$ cat src/rtl/mux2_sel_arbiter_if.sv
// Handshake bundle between the requesters/mux and mux2_sel_arbiter.
// The arbiter binds to the slave modport. The requester/mux side binds to the master modport.
interface mux2_sel_arbiter_if;
    logic req_a;
    logic req_b;
    logic y;
    logic s;
    logic grant_a;
    logic grant_b;
    logic busy;
    logic y_q;
    logic y_vld;

    modport master (
        output req_a,
        output req_b,
        output y,
        input  s,
        input  grant_a,
        input  grant_b,
        input  busy,
        input  y_q,
        input  y_vld
    );

    modport slave (
        input  req_a,
        input  req_b,
        input  y,
        output s,
        output grant_a,
        output grant_b,
        output busy,
        output y_q,
        output y_vld
    );
endinterface

$ cat src/rtl/mux2_sel_arbiter.sv
// mux2_sel_arbiter: round-robin arbiter that drives the select of a 2:1 mux.
// - Each grant is held for DWELL sampled cycles.
// - The fed-back mux output y is registered into y_q, and y_vld qualifies each sample.
// - Optional macro MUX_SEL_BREAK_BEFORE_MAKE_EN inserts a grant-free GAP cycle on every
//   handover between channels. s changes on the GAP->SETTLE edge.
module mux2_sel_arbiter #(
    parameter int unsigned DWELL = 4,
    parameter int unsigned CW    = 8
) (
    input logic               clk,
    input logic               rst_n,
    mux2_sel_arbiter_if.slave bus
);

    localparam longint unsigned CNT_SPAN = 64'd1 << CW;

    if (DWELL < 1 || DWELL > 255) begin : g_bad_dwell
        $error("mux2_sel_arbiter: DWELL must be in 1..255");
    end
    if (CNT_SPAN <= 64'(DWELL)) begin : g_bad_cw
        $error("mux2_sel_arbiter: CW too narrow for DWELL");
    end

    typedef enum logic [1:0] {
        IDLE   = 2'd0,
        SETTLE = 2'd1,
        HOLD   = 2'd2
`ifdef MUX_SEL_BREAK_BEFORE_MAKE_EN
        ,
        GAP    = 2'd3
`endif
    } state_t;

    state_t        state_q, state_d;
    logic          s_q, s_d;
    logic          ga_q, ga_d;
    logic          gb_q, gb_d;
    logic [CW-1:0] cnt_q, cnt_d;
    logic          last_q, last_d;   // 1: channel b was served last
    logic          yq_q;
    logic          yvld_q;

    logic          own_req;
    logic          other_req;
    logic          pick_b;

    // The granted channel always matches s, so s identifies the owner.
    assign own_req   = s_q ? bus.req_b : bus.req_a;
    assign other_req = s_q ? bus.req_a : bus.req_b;
    // Pick b when b is the only requester, or when both request and a was served last.
    assign pick_b    = bus.req_b && (!bus.req_a || !last_q);

    // Next-state, next-select and grant decisions.
    always_comb begin
        state_d = state_q;
        s_d     = s_q;
        ga_d    = ga_q;
        gb_d    = gb_q;
        cnt_d   = cnt_q;
        last_d  = last_q;
        case (state_q)
            IDLE: begin
                if (bus.req_a || bus.req_b) begin
                    s_d     = pick_b;
                    ga_d    = !pick_b;
                    gb_d    = pick_b;
                    state_d = SETTLE;
                end
            end
            SETTLE: begin
                cnt_d   = CW'(DWELL - 1);
                state_d = HOLD;
            end
            HOLD: begin
                if (cnt_q == '0 || !own_req) begin
                    last_d = s_q;
                    if (other_req) begin
`ifdef MUX_SEL_BREAK_BEFORE_MAKE_EN
                        ga_d    = 1'b0;
                        gb_d    = 1'b0;
                        state_d = GAP;
`else
                        s_d     = !s_q;
                        ga_d    = s_q;
                        gb_d    = !s_q;
                        state_d = SETTLE;
`endif
                    end else if (own_req) begin
                        state_d = SETTLE;
                    end else begin
                        ga_d    = 1'b0;
                        gb_d    = 1'b0;
                        state_d = IDLE;
                    end
                end else begin
                    cnt_d = cnt_q - CW'(1);
                end
            end
`ifdef MUX_SEL_BREAK_BEFORE_MAKE_EN
            GAP: begin
                // s still holds the old owner, so the new owner is its complement.
                s_d     = !s_q;
                ga_d    = s_q;
                gb_d    = !s_q;
                state_d = SETTLE;
            end
`endif
            default: begin
                ga_d    = 1'b0;
                gb_d    = 1'b0;
                state_d = IDLE;
            end
        endcase
    end

    // State, select, grant, counter and round-robin registers.
    always_ff @(posedge clk or negedge rst_n) begin
        if (!rst_n) begin
            state_q <= IDLE;
            s_q     <= 1'b0;
            ga_q    <= 1'b0;
            gb_q    <= 1'b0;
            cnt_q   <= '0;
            last_q  <= 1'b1;
        end else begin
            state_q <= state_d;
            s_q     <= s_d;
            ga_q    <= ga_d;
            gb_q    <= gb_d;
            cnt_q   <= cnt_d;
            last_q  <= last_d;
        end
    end

    // y is sampled on each edge that enters or stays in HOLD.
    // y_vld is therefore high exactly during HOLD cycles.
    always_ff @(posedge clk or negedge rst_n) begin
        if (!rst_n) begin
            yq_q   <= 1'b0;
            yvld_q <= 1'b0;
        end else begin
            yvld_q <= (state_d == HOLD);
            if (state_d == HOLD) begin
                yq_q <= bus.y;
            end
        end
    end

    assign bus.s       = s_q;
    assign bus.grant_a = ga_q;
    assign bus.grant_b = gb_q;
    assign bus.busy    = (state_q != IDLE);
    assign bus.y_q     = yq_q;
    assign bus.y_vld   = yvld_q;

`ifndef SYNTHESIS
    a_grant_excl: assert property (@(posedge clk) disable iff (!rst_n)
        !(ga_q && gb_q));
    a_vld_in_hold: assert property (@(posedge clk) disable iff (!rst_n)
        yvld_q |-> (state_q == HOLD));
    a_s_stable: assert property (@(posedge clk) disable iff (!rst_n)
        ($past(ga_q || gb_q) && (ga_q || gb_q) && (s_q != $past(s_q))) |-> (state_q == SETTLE));
`endif

endmodule
$ cat src/flat_wrapper.sv
// flat-port wrapper written by rule: the top's interface ports become plain ports
module mux2_sel_arbiter_flat 
#(
    parameter int unsigned DWELL = 4,
    parameter int unsigned CW    = 8
)
  (clk, rst_n, bus_req_a, bus_req_b, bus_y, bus_s, bus_grant_a, bus_grant_b, bus_busy, bus_y_q, bus_y_vld);
  mux2_sel_arbiter_if bus_i ();
  input logic clk;
  input logic rst_n;
  input wire logic [$bits(bus_i.req_a)-1:0] bus_req_a;
  input wire logic [$bits(bus_i.req_b)-1:0] bus_req_b;
  input wire logic [$bits(bus_i.y)-1:0] bus_y;
  output wire logic [$bits(bus_i.s)-1:0] bus_s;
  output wire logic [$bits(bus_i.grant_a)-1:0] bus_grant_a;
  output wire logic [$bits(bus_i.grant_b)-1:0] bus_grant_b;
  output wire logic [$bits(bus_i.busy)-1:0] bus_busy;
  output wire logic [$bits(bus_i.y_q)-1:0] bus_y_q;
  output wire logic [$bits(bus_i.y_vld)-1:0] bus_y_vld;
  assign bus_i.req_a = bus_req_a;
  assign bus_i.req_b = bus_req_b;
  assign bus_i.y = bus_y;
  assign bus_s = bus_i.s;
  assign bus_grant_a = bus_i.grant_a;
  assign bus_grant_b = bus_i.grant_b;
  assign bus_busy = bus_i.busy;
  assign bus_y_q = bus_i.y_q;
  assign bus_y_vld = bus_i.y_vld;
  mux2_sel_arbiter #(.DWELL(DWELL), .CW(CW)) u_core (.clk(clk), .rst_n(rst_n), .bus(bus_i));
endmodule
$ cat config.mk
export PLATFORM = asap7
export DESIGN_NAME = mux2_sel_arbiter_flat
export DESIGN_NICKNAME = d
export VERILOG_FILES = /design/src/rtl/mux2_sel_arbiter_if.sv /design/src/rtl/mux2_sel_arbiter.sv /design/src/flat_wrapper.sv
export SDC_FILE = /design/constraint.sdc
export NUM_CORES = 1
export LEC_CHECK = 0
export ABC_AREA = 0
export BUFFER_PORTS_ARGS = -buffer_cell BUFx2_ASAP7_75t_R
export CORE_MARGIN = 0.5
export CORE_UTILIZATION = 50
export CORNER = WC
export CTS_CLUSTER_DIAMETER = 20
export DETAILED_ROUTE_END_ITERATION = 7
export GPL_ROUTABILITY_DRIVEN = 1
export GPL_TIMING_DRIVEN = 0
export PLACE_DENSITY = 0.81
export SLEW_MARGIN = 10
export SYNTH_ARGS = -nofsm -noshare
export SYNTH_HDL_FRONTEND = slang
export SYNTH_SLANG_ARGS = --single-unit
$ cat constraint.sdc
# times in ps, capacitances in fF
create_clock -name clk -period 400 [get_ports clk]
set_input_delay 40 -clock clk [delete_from_list [all_inputs] [get_ports clk]]
set_output_delay 40 -clock clk [all_outputs]
set_load 2 [all_outputs]
# After elaboration in Yosys (flattened, before gate mapping)
# Index checks and enable logic that the tools add are counted.
# classes
addsub	1
n_eq_ne	8
mux	21
bitwise_logic	1
n_reduce_logical	18
# ops
operator	n
$pmux W8 S2	1
$mux W1	12
$logic_not A8 Y1	1
$mux W8	1
$reduce_and A4 Y1	2
$sub A8 B1 Y8 const B	1
$mux W2	3
$ne A2 B1 Y1 const B	3
$pmux W1 S3	2
$pmux W2 S3	1
$reduce_bool A2 Y1	3
$logic_not A1 Y1	5
$eq A2 B2 Y1 const B	2
$reduce_and A2 Y1	2
$logic_or A1 B1 Y1	3
$ne A3 B3 Y1 const B	1
$eq A2 B1 Y1 const B	1
$logic_not A2 Y1	1
$ne A2 B2 Y1 const B	1
$pmux W1 S2	1
$logic_and A1 B1 Y1	1
$not A1 Y1	1
# word_totals
regBits	16
inputBits	5
out_inout_bits	6
elab_cells	57

# Logic depth before layout (Yosys ltp)
# logic_depth
depth_word	6
ltp_mapped	7
depth_no_buf	4

# Worst setup path before layout
# No wires, ideal clock.
# synth_path
kind	reg-to-reg
startpoint	register u_core.cnt_q[0]
endpoint	register u_core.yq_q, in the netlist u_core.bus.y_q
setup_time_ps	34.9
arrival_time_ps	327.3
required_time_ps	365.1
setup_slack_ps	37.8
path_stages_with_launch	5
path_buffers	0
synth_period_minus_slack_ps	362.2
cell_sequence	DFFASRHQNx1 -> AND5x1 -> NAND2x1 -> AND4x1 -> OA31x2
# synth_via
elab_chain_len	5
# synth_rtl
element	line_no	rtl
start, declared	mux2_sel_arbiter.sv:38	logic [CW-1:0] cnt_q, cnt_d;
start signal, assigned	mux2_sel_arbiter.sv:130	cnt_q <= cnt_d;
$logic_not A8 Y1	mux2_sel_arbiter.sv:75	if (cnt_q == '0 || !own_req) begin
$logic_or A1 B1 Y1	mux2_sel_arbiter.sv:75	
$mux W2	mux2_sel_arbiter.sv:75	
$pmux W2 S3	mux2_sel_arbiter.sv:61	case (state_q)
$eq A2 B2 Y1	mux2_sel_arbiter.sv:143	if (state_d == HOLD) begin
end signal, assigned	mux2_sel_arbiter.sv:144	yq_q <= bus.y;
end, declared	mux2_sel_arbiter.sv:40	logic yq_q;
# No other way between the ends.
# A chain may end at the register's enable or synchronous reset.

# Final worst setup path
# layout_path
startpoint	register u_core.cnt_q[0]
endpoint	register u_core.state_q[0]
# layout_via
elab_chain_len	4
# layout_rtl
element	line_no	rtl
$logic_not A8 Y1	mux2_sel_arbiter.sv:75	
$logic_or A1 B1 Y1	mux2_sel_arbiter.sv:75	
$mux W2	mux2_sel_arbiter.sv:75	
$pmux W2 S3	mux2_sel_arbiter.sv:61	
via u_core.state_d[0]	mux2_sel_arbiter.sv:34	state_t state_q, state_d;
end signal, assigned	mux2_sel_arbiter.sv:126	state_q <= state_d;
end, declared	mux2_sel_arbiter.sv:34	
# The timed path passes the listed nets, and every way through them passes these cells.

==> results.txt <==
Outcome -> finished clean
Yosys reg bits -> 15
Gpl congestion -> 0.518
Inserted Diodes -> 0
DR vias -> 1332
CTS buffer count -> 3
Drt total wl -> 321 um
Die Wd -> 6.84 um
Ports -> 11
Placed cells -> 188
Row count -> 21
Slew headroom -> 72.3%
CTS clk-pin slew, worst paths -> 45 ps
Nets -> 159
CTS tree -> done
WP buf/inv -> 1
Initial DRC count -> 33
Pwr per Cell Area -> 10500 mW/mm2
Clock root buffer -> BUFx2
DP Wirelength -> 228 um
Worst path required time -> 439 ps
Fmax -> 2.58 GHz
Critical path arrival -> 428 ps
Syn Inst Count -> 123
DR WL/cell -> 1.65 um
Clock buffer depth -> 2
Top_reg_cell synth -> DFFASRHQNx1
Post-Syn Area -> 17.1 um2
Pleak -> 0.202 uW
Total track usage -> 9.00%
Final ANT Viol Nets -> 0
I/O Buffers -> 9
Critical Path Source Type -> register
Synth top area share -> 33.3%
Vias in the first global route -> 1205
RSZ-0062 raised after global routing -> no
Core area -> 32.8 um2
Maxcap violations -> 0
Ranking of synthesized cells by area -> DFFASRHQNx1 (33%), AO21x1 (5.1%), OA31x2 (5.1%)
Largest net degree at the start of global routing -> 13
# setup viols final -> 0
Sum Neg Setup Slack -> 0 ps
Delay-heaviest family, CP -> simple AND/OR/NAND/NOR gates
Post-synthesis sequential area ratio -> 33.3%
Fillers -> 170
Yosys cell types -> 36
Crit path max fanout -> 10
WS Path Type -> register to register
PnR worst setup slack -> 11.9 ps
Slowest CP cell -> DFFASRHQNx1
Critical path's largest stage delay -> 124 ps
Clock latency on the worst-skew pair -> 65 ps
Yosys top cell by area -> DFFASRHQNx1
Hold Crit Class -> input port to asynchronous set/reset pin
YS warnings -> 1
Max Slew Vio Count -> 0
# clock sinks -> 15
CP Capture Type -> register
Final non-filler cell total -> 195
Final hold vios -> 0
Crit-path cells -> AND5x1 > AND2x4 > OR3x1 > OA211x2 > BUFx3
Pre-CTS setup slack -> 4.99 ps
Final period util -> 97.0%
Starting Density -> 52.1%
Final Skew -> 4.73 ps
Fin crit period -> 388 ps
First-pass GRT wire length -> 544 um
Worst-Margin Slew -> 88.7 ps
Die ar. -> 46.8 um2
Vias per cell -> 6.83
VDD IR max -> 0.00673 V
Fin util -> 61.8%
Area growth from synthesis to layout -> 18.7%
Share of layout cells above drive strength 1 -> 38.6%
Syn avg cell area -> 0.139 um2
Die H -> 6.84 um
Total iterations of the first detailed-routing run -> 2
CTS H-tree depth -> 1
GRT Residual Overflow -> 0
Ys async rst share -> 100%
Residual DRC -> 0
[routing by layer]
| metal | GRT usage, % | vias up | routed length [um] |
|---|---|---|---|
| M2 | 19.9 | 728 | 109 |
| M5 | 2.91 | 0 | 8 |
| M3 | 19.1 | 92 | 170 |
| M4 | 1.99 | 21 | 32 |
| M6 | 0 | 0 | 0 |
| M1 | - | 491 | - |
| M7 | 0 | - | 0 |
[repair_timing]
action                                  4_1_cts  5_1_grt
endpoints found under the setup margin        0        4
endpoints found under the hold margin        15        0
gates resized for setup                       0        1
hold buffers                                  3        0
setup buffers                                 0        0
[final timing paths]
check                                         endpoint  slack [ps]  cells past startpoint                         from
setup / recovery           u_core.state_q[0]$_DFF_PN0_          12                      5  u_core.cnt_q[0]$_DFFE_PN0P_
hold / removal             u_core.state_q[1]$_DFF_PN0_          17                      3                        rst_n
setup reg to reg           u_core.state_q[0]$_DFF_PN0_          12                      5  u_core.cnt_q[0]$_DFFE_PN0P_
hold reg to reg              u_core.last_q$_DFFE_PN1P_          89                      1    u_core.last_q$_DFFE_PN1P_
max in group asynchronous     u_core.bus.s$_DFFE_PN0P_         298                      4                        rst_n
min in group clk            u_core.bus.y_q$_DFFE_PN0P_          28                      3                        bus_y
[area by class of cell]
cell class / count / area, um2 / share of cell area [%]
plain buffers: 11 / 1.06 / 5.26
clock buffers: 4 / 0.423 / 2.09
inverters: 11 / 0.539 / 2.66
multi-input cells: 85 / 9.78 / 48.3
flip-flops and latches: 15 / 5.69 / 28.1
well taps: 42 / 1.22 / 6.05
tie cells: 15 / 0.656 / 3.24
repair buffers: 12 / 0.875 / 4.32
[Yosys cell counts (4+ instances only)]
cell          n
OA211x2       5
INVx1         9
AO21x1       10
NAND2x1       6
OR4x1         4
DFFASRHQNx1  15
AND2x2        6
AND3x1        8
NOR2x1        5
OAI21x1       4
OA31x2        4
BUFx2         5
[state kept, by name (all words and copies together) (netlist names)]
name / count
u_core.bus.grant_b: 1
u_core.cnt_q: 8
u_core.last_q: 1
u_core.bus.y_q: 1
u_core.bus.s: 1
u_core.bus.grant_a: 1
u_core.state_q: 2
[where the power goes]
group	switching (uW)	internal (uW)
sequential	8.66	45.7
clock	11.9	14.2
combinational	70.4	60.7
[per-stage QoR]
step                total power (uW)  hold slack [ps]  cell area, um2
floorplan                        164            -2.84            17.7
global placement                 184             60.2            19.6
detailed placement               186             60.1            19.6
CTS                              212             16.4            20.2
global route                     220             16.2            20.3
finish                           212             16.6            20.3
[placed cells by master, fill, tap and decap left out, types with 4 or more instances in the layout]
cell type / n
OAI21x1: 4
NAND2x1: 5
NOR2x1: 5
AND3x1: 8
OR4x1: 4
AO21x1: 10
AND2x2: 6
TIEHIx1: 15
DFFASRHQNx1: 15
OA31x2: 4
INVx1: 9
BUFx2: 20
OA211x2: 5
[worst register-to-register path, stage by stage (launching register included)]
cell,delay [ps]
DFFASRHQNx1,124
AND5x1,95
AND2x4,51
OR3x1,29
OA211x2,38
BUFx3,24
[kinds of logic (layout without fill, tap and decap cells)]
kind of cell | after synthesis | in the layout | synth area share [%]
buffers and inverters | 22 | 38 | 9.40
other | 1 | 15 | 0.256
AO/OA/AOI/OAI | 36 | 36 | 28.2
AND/OR/NAND/NOR | 49 | 49 | 28.8
flip-flops | 15 | 15 | 33.3
Power figures use the tool's default switching activity.
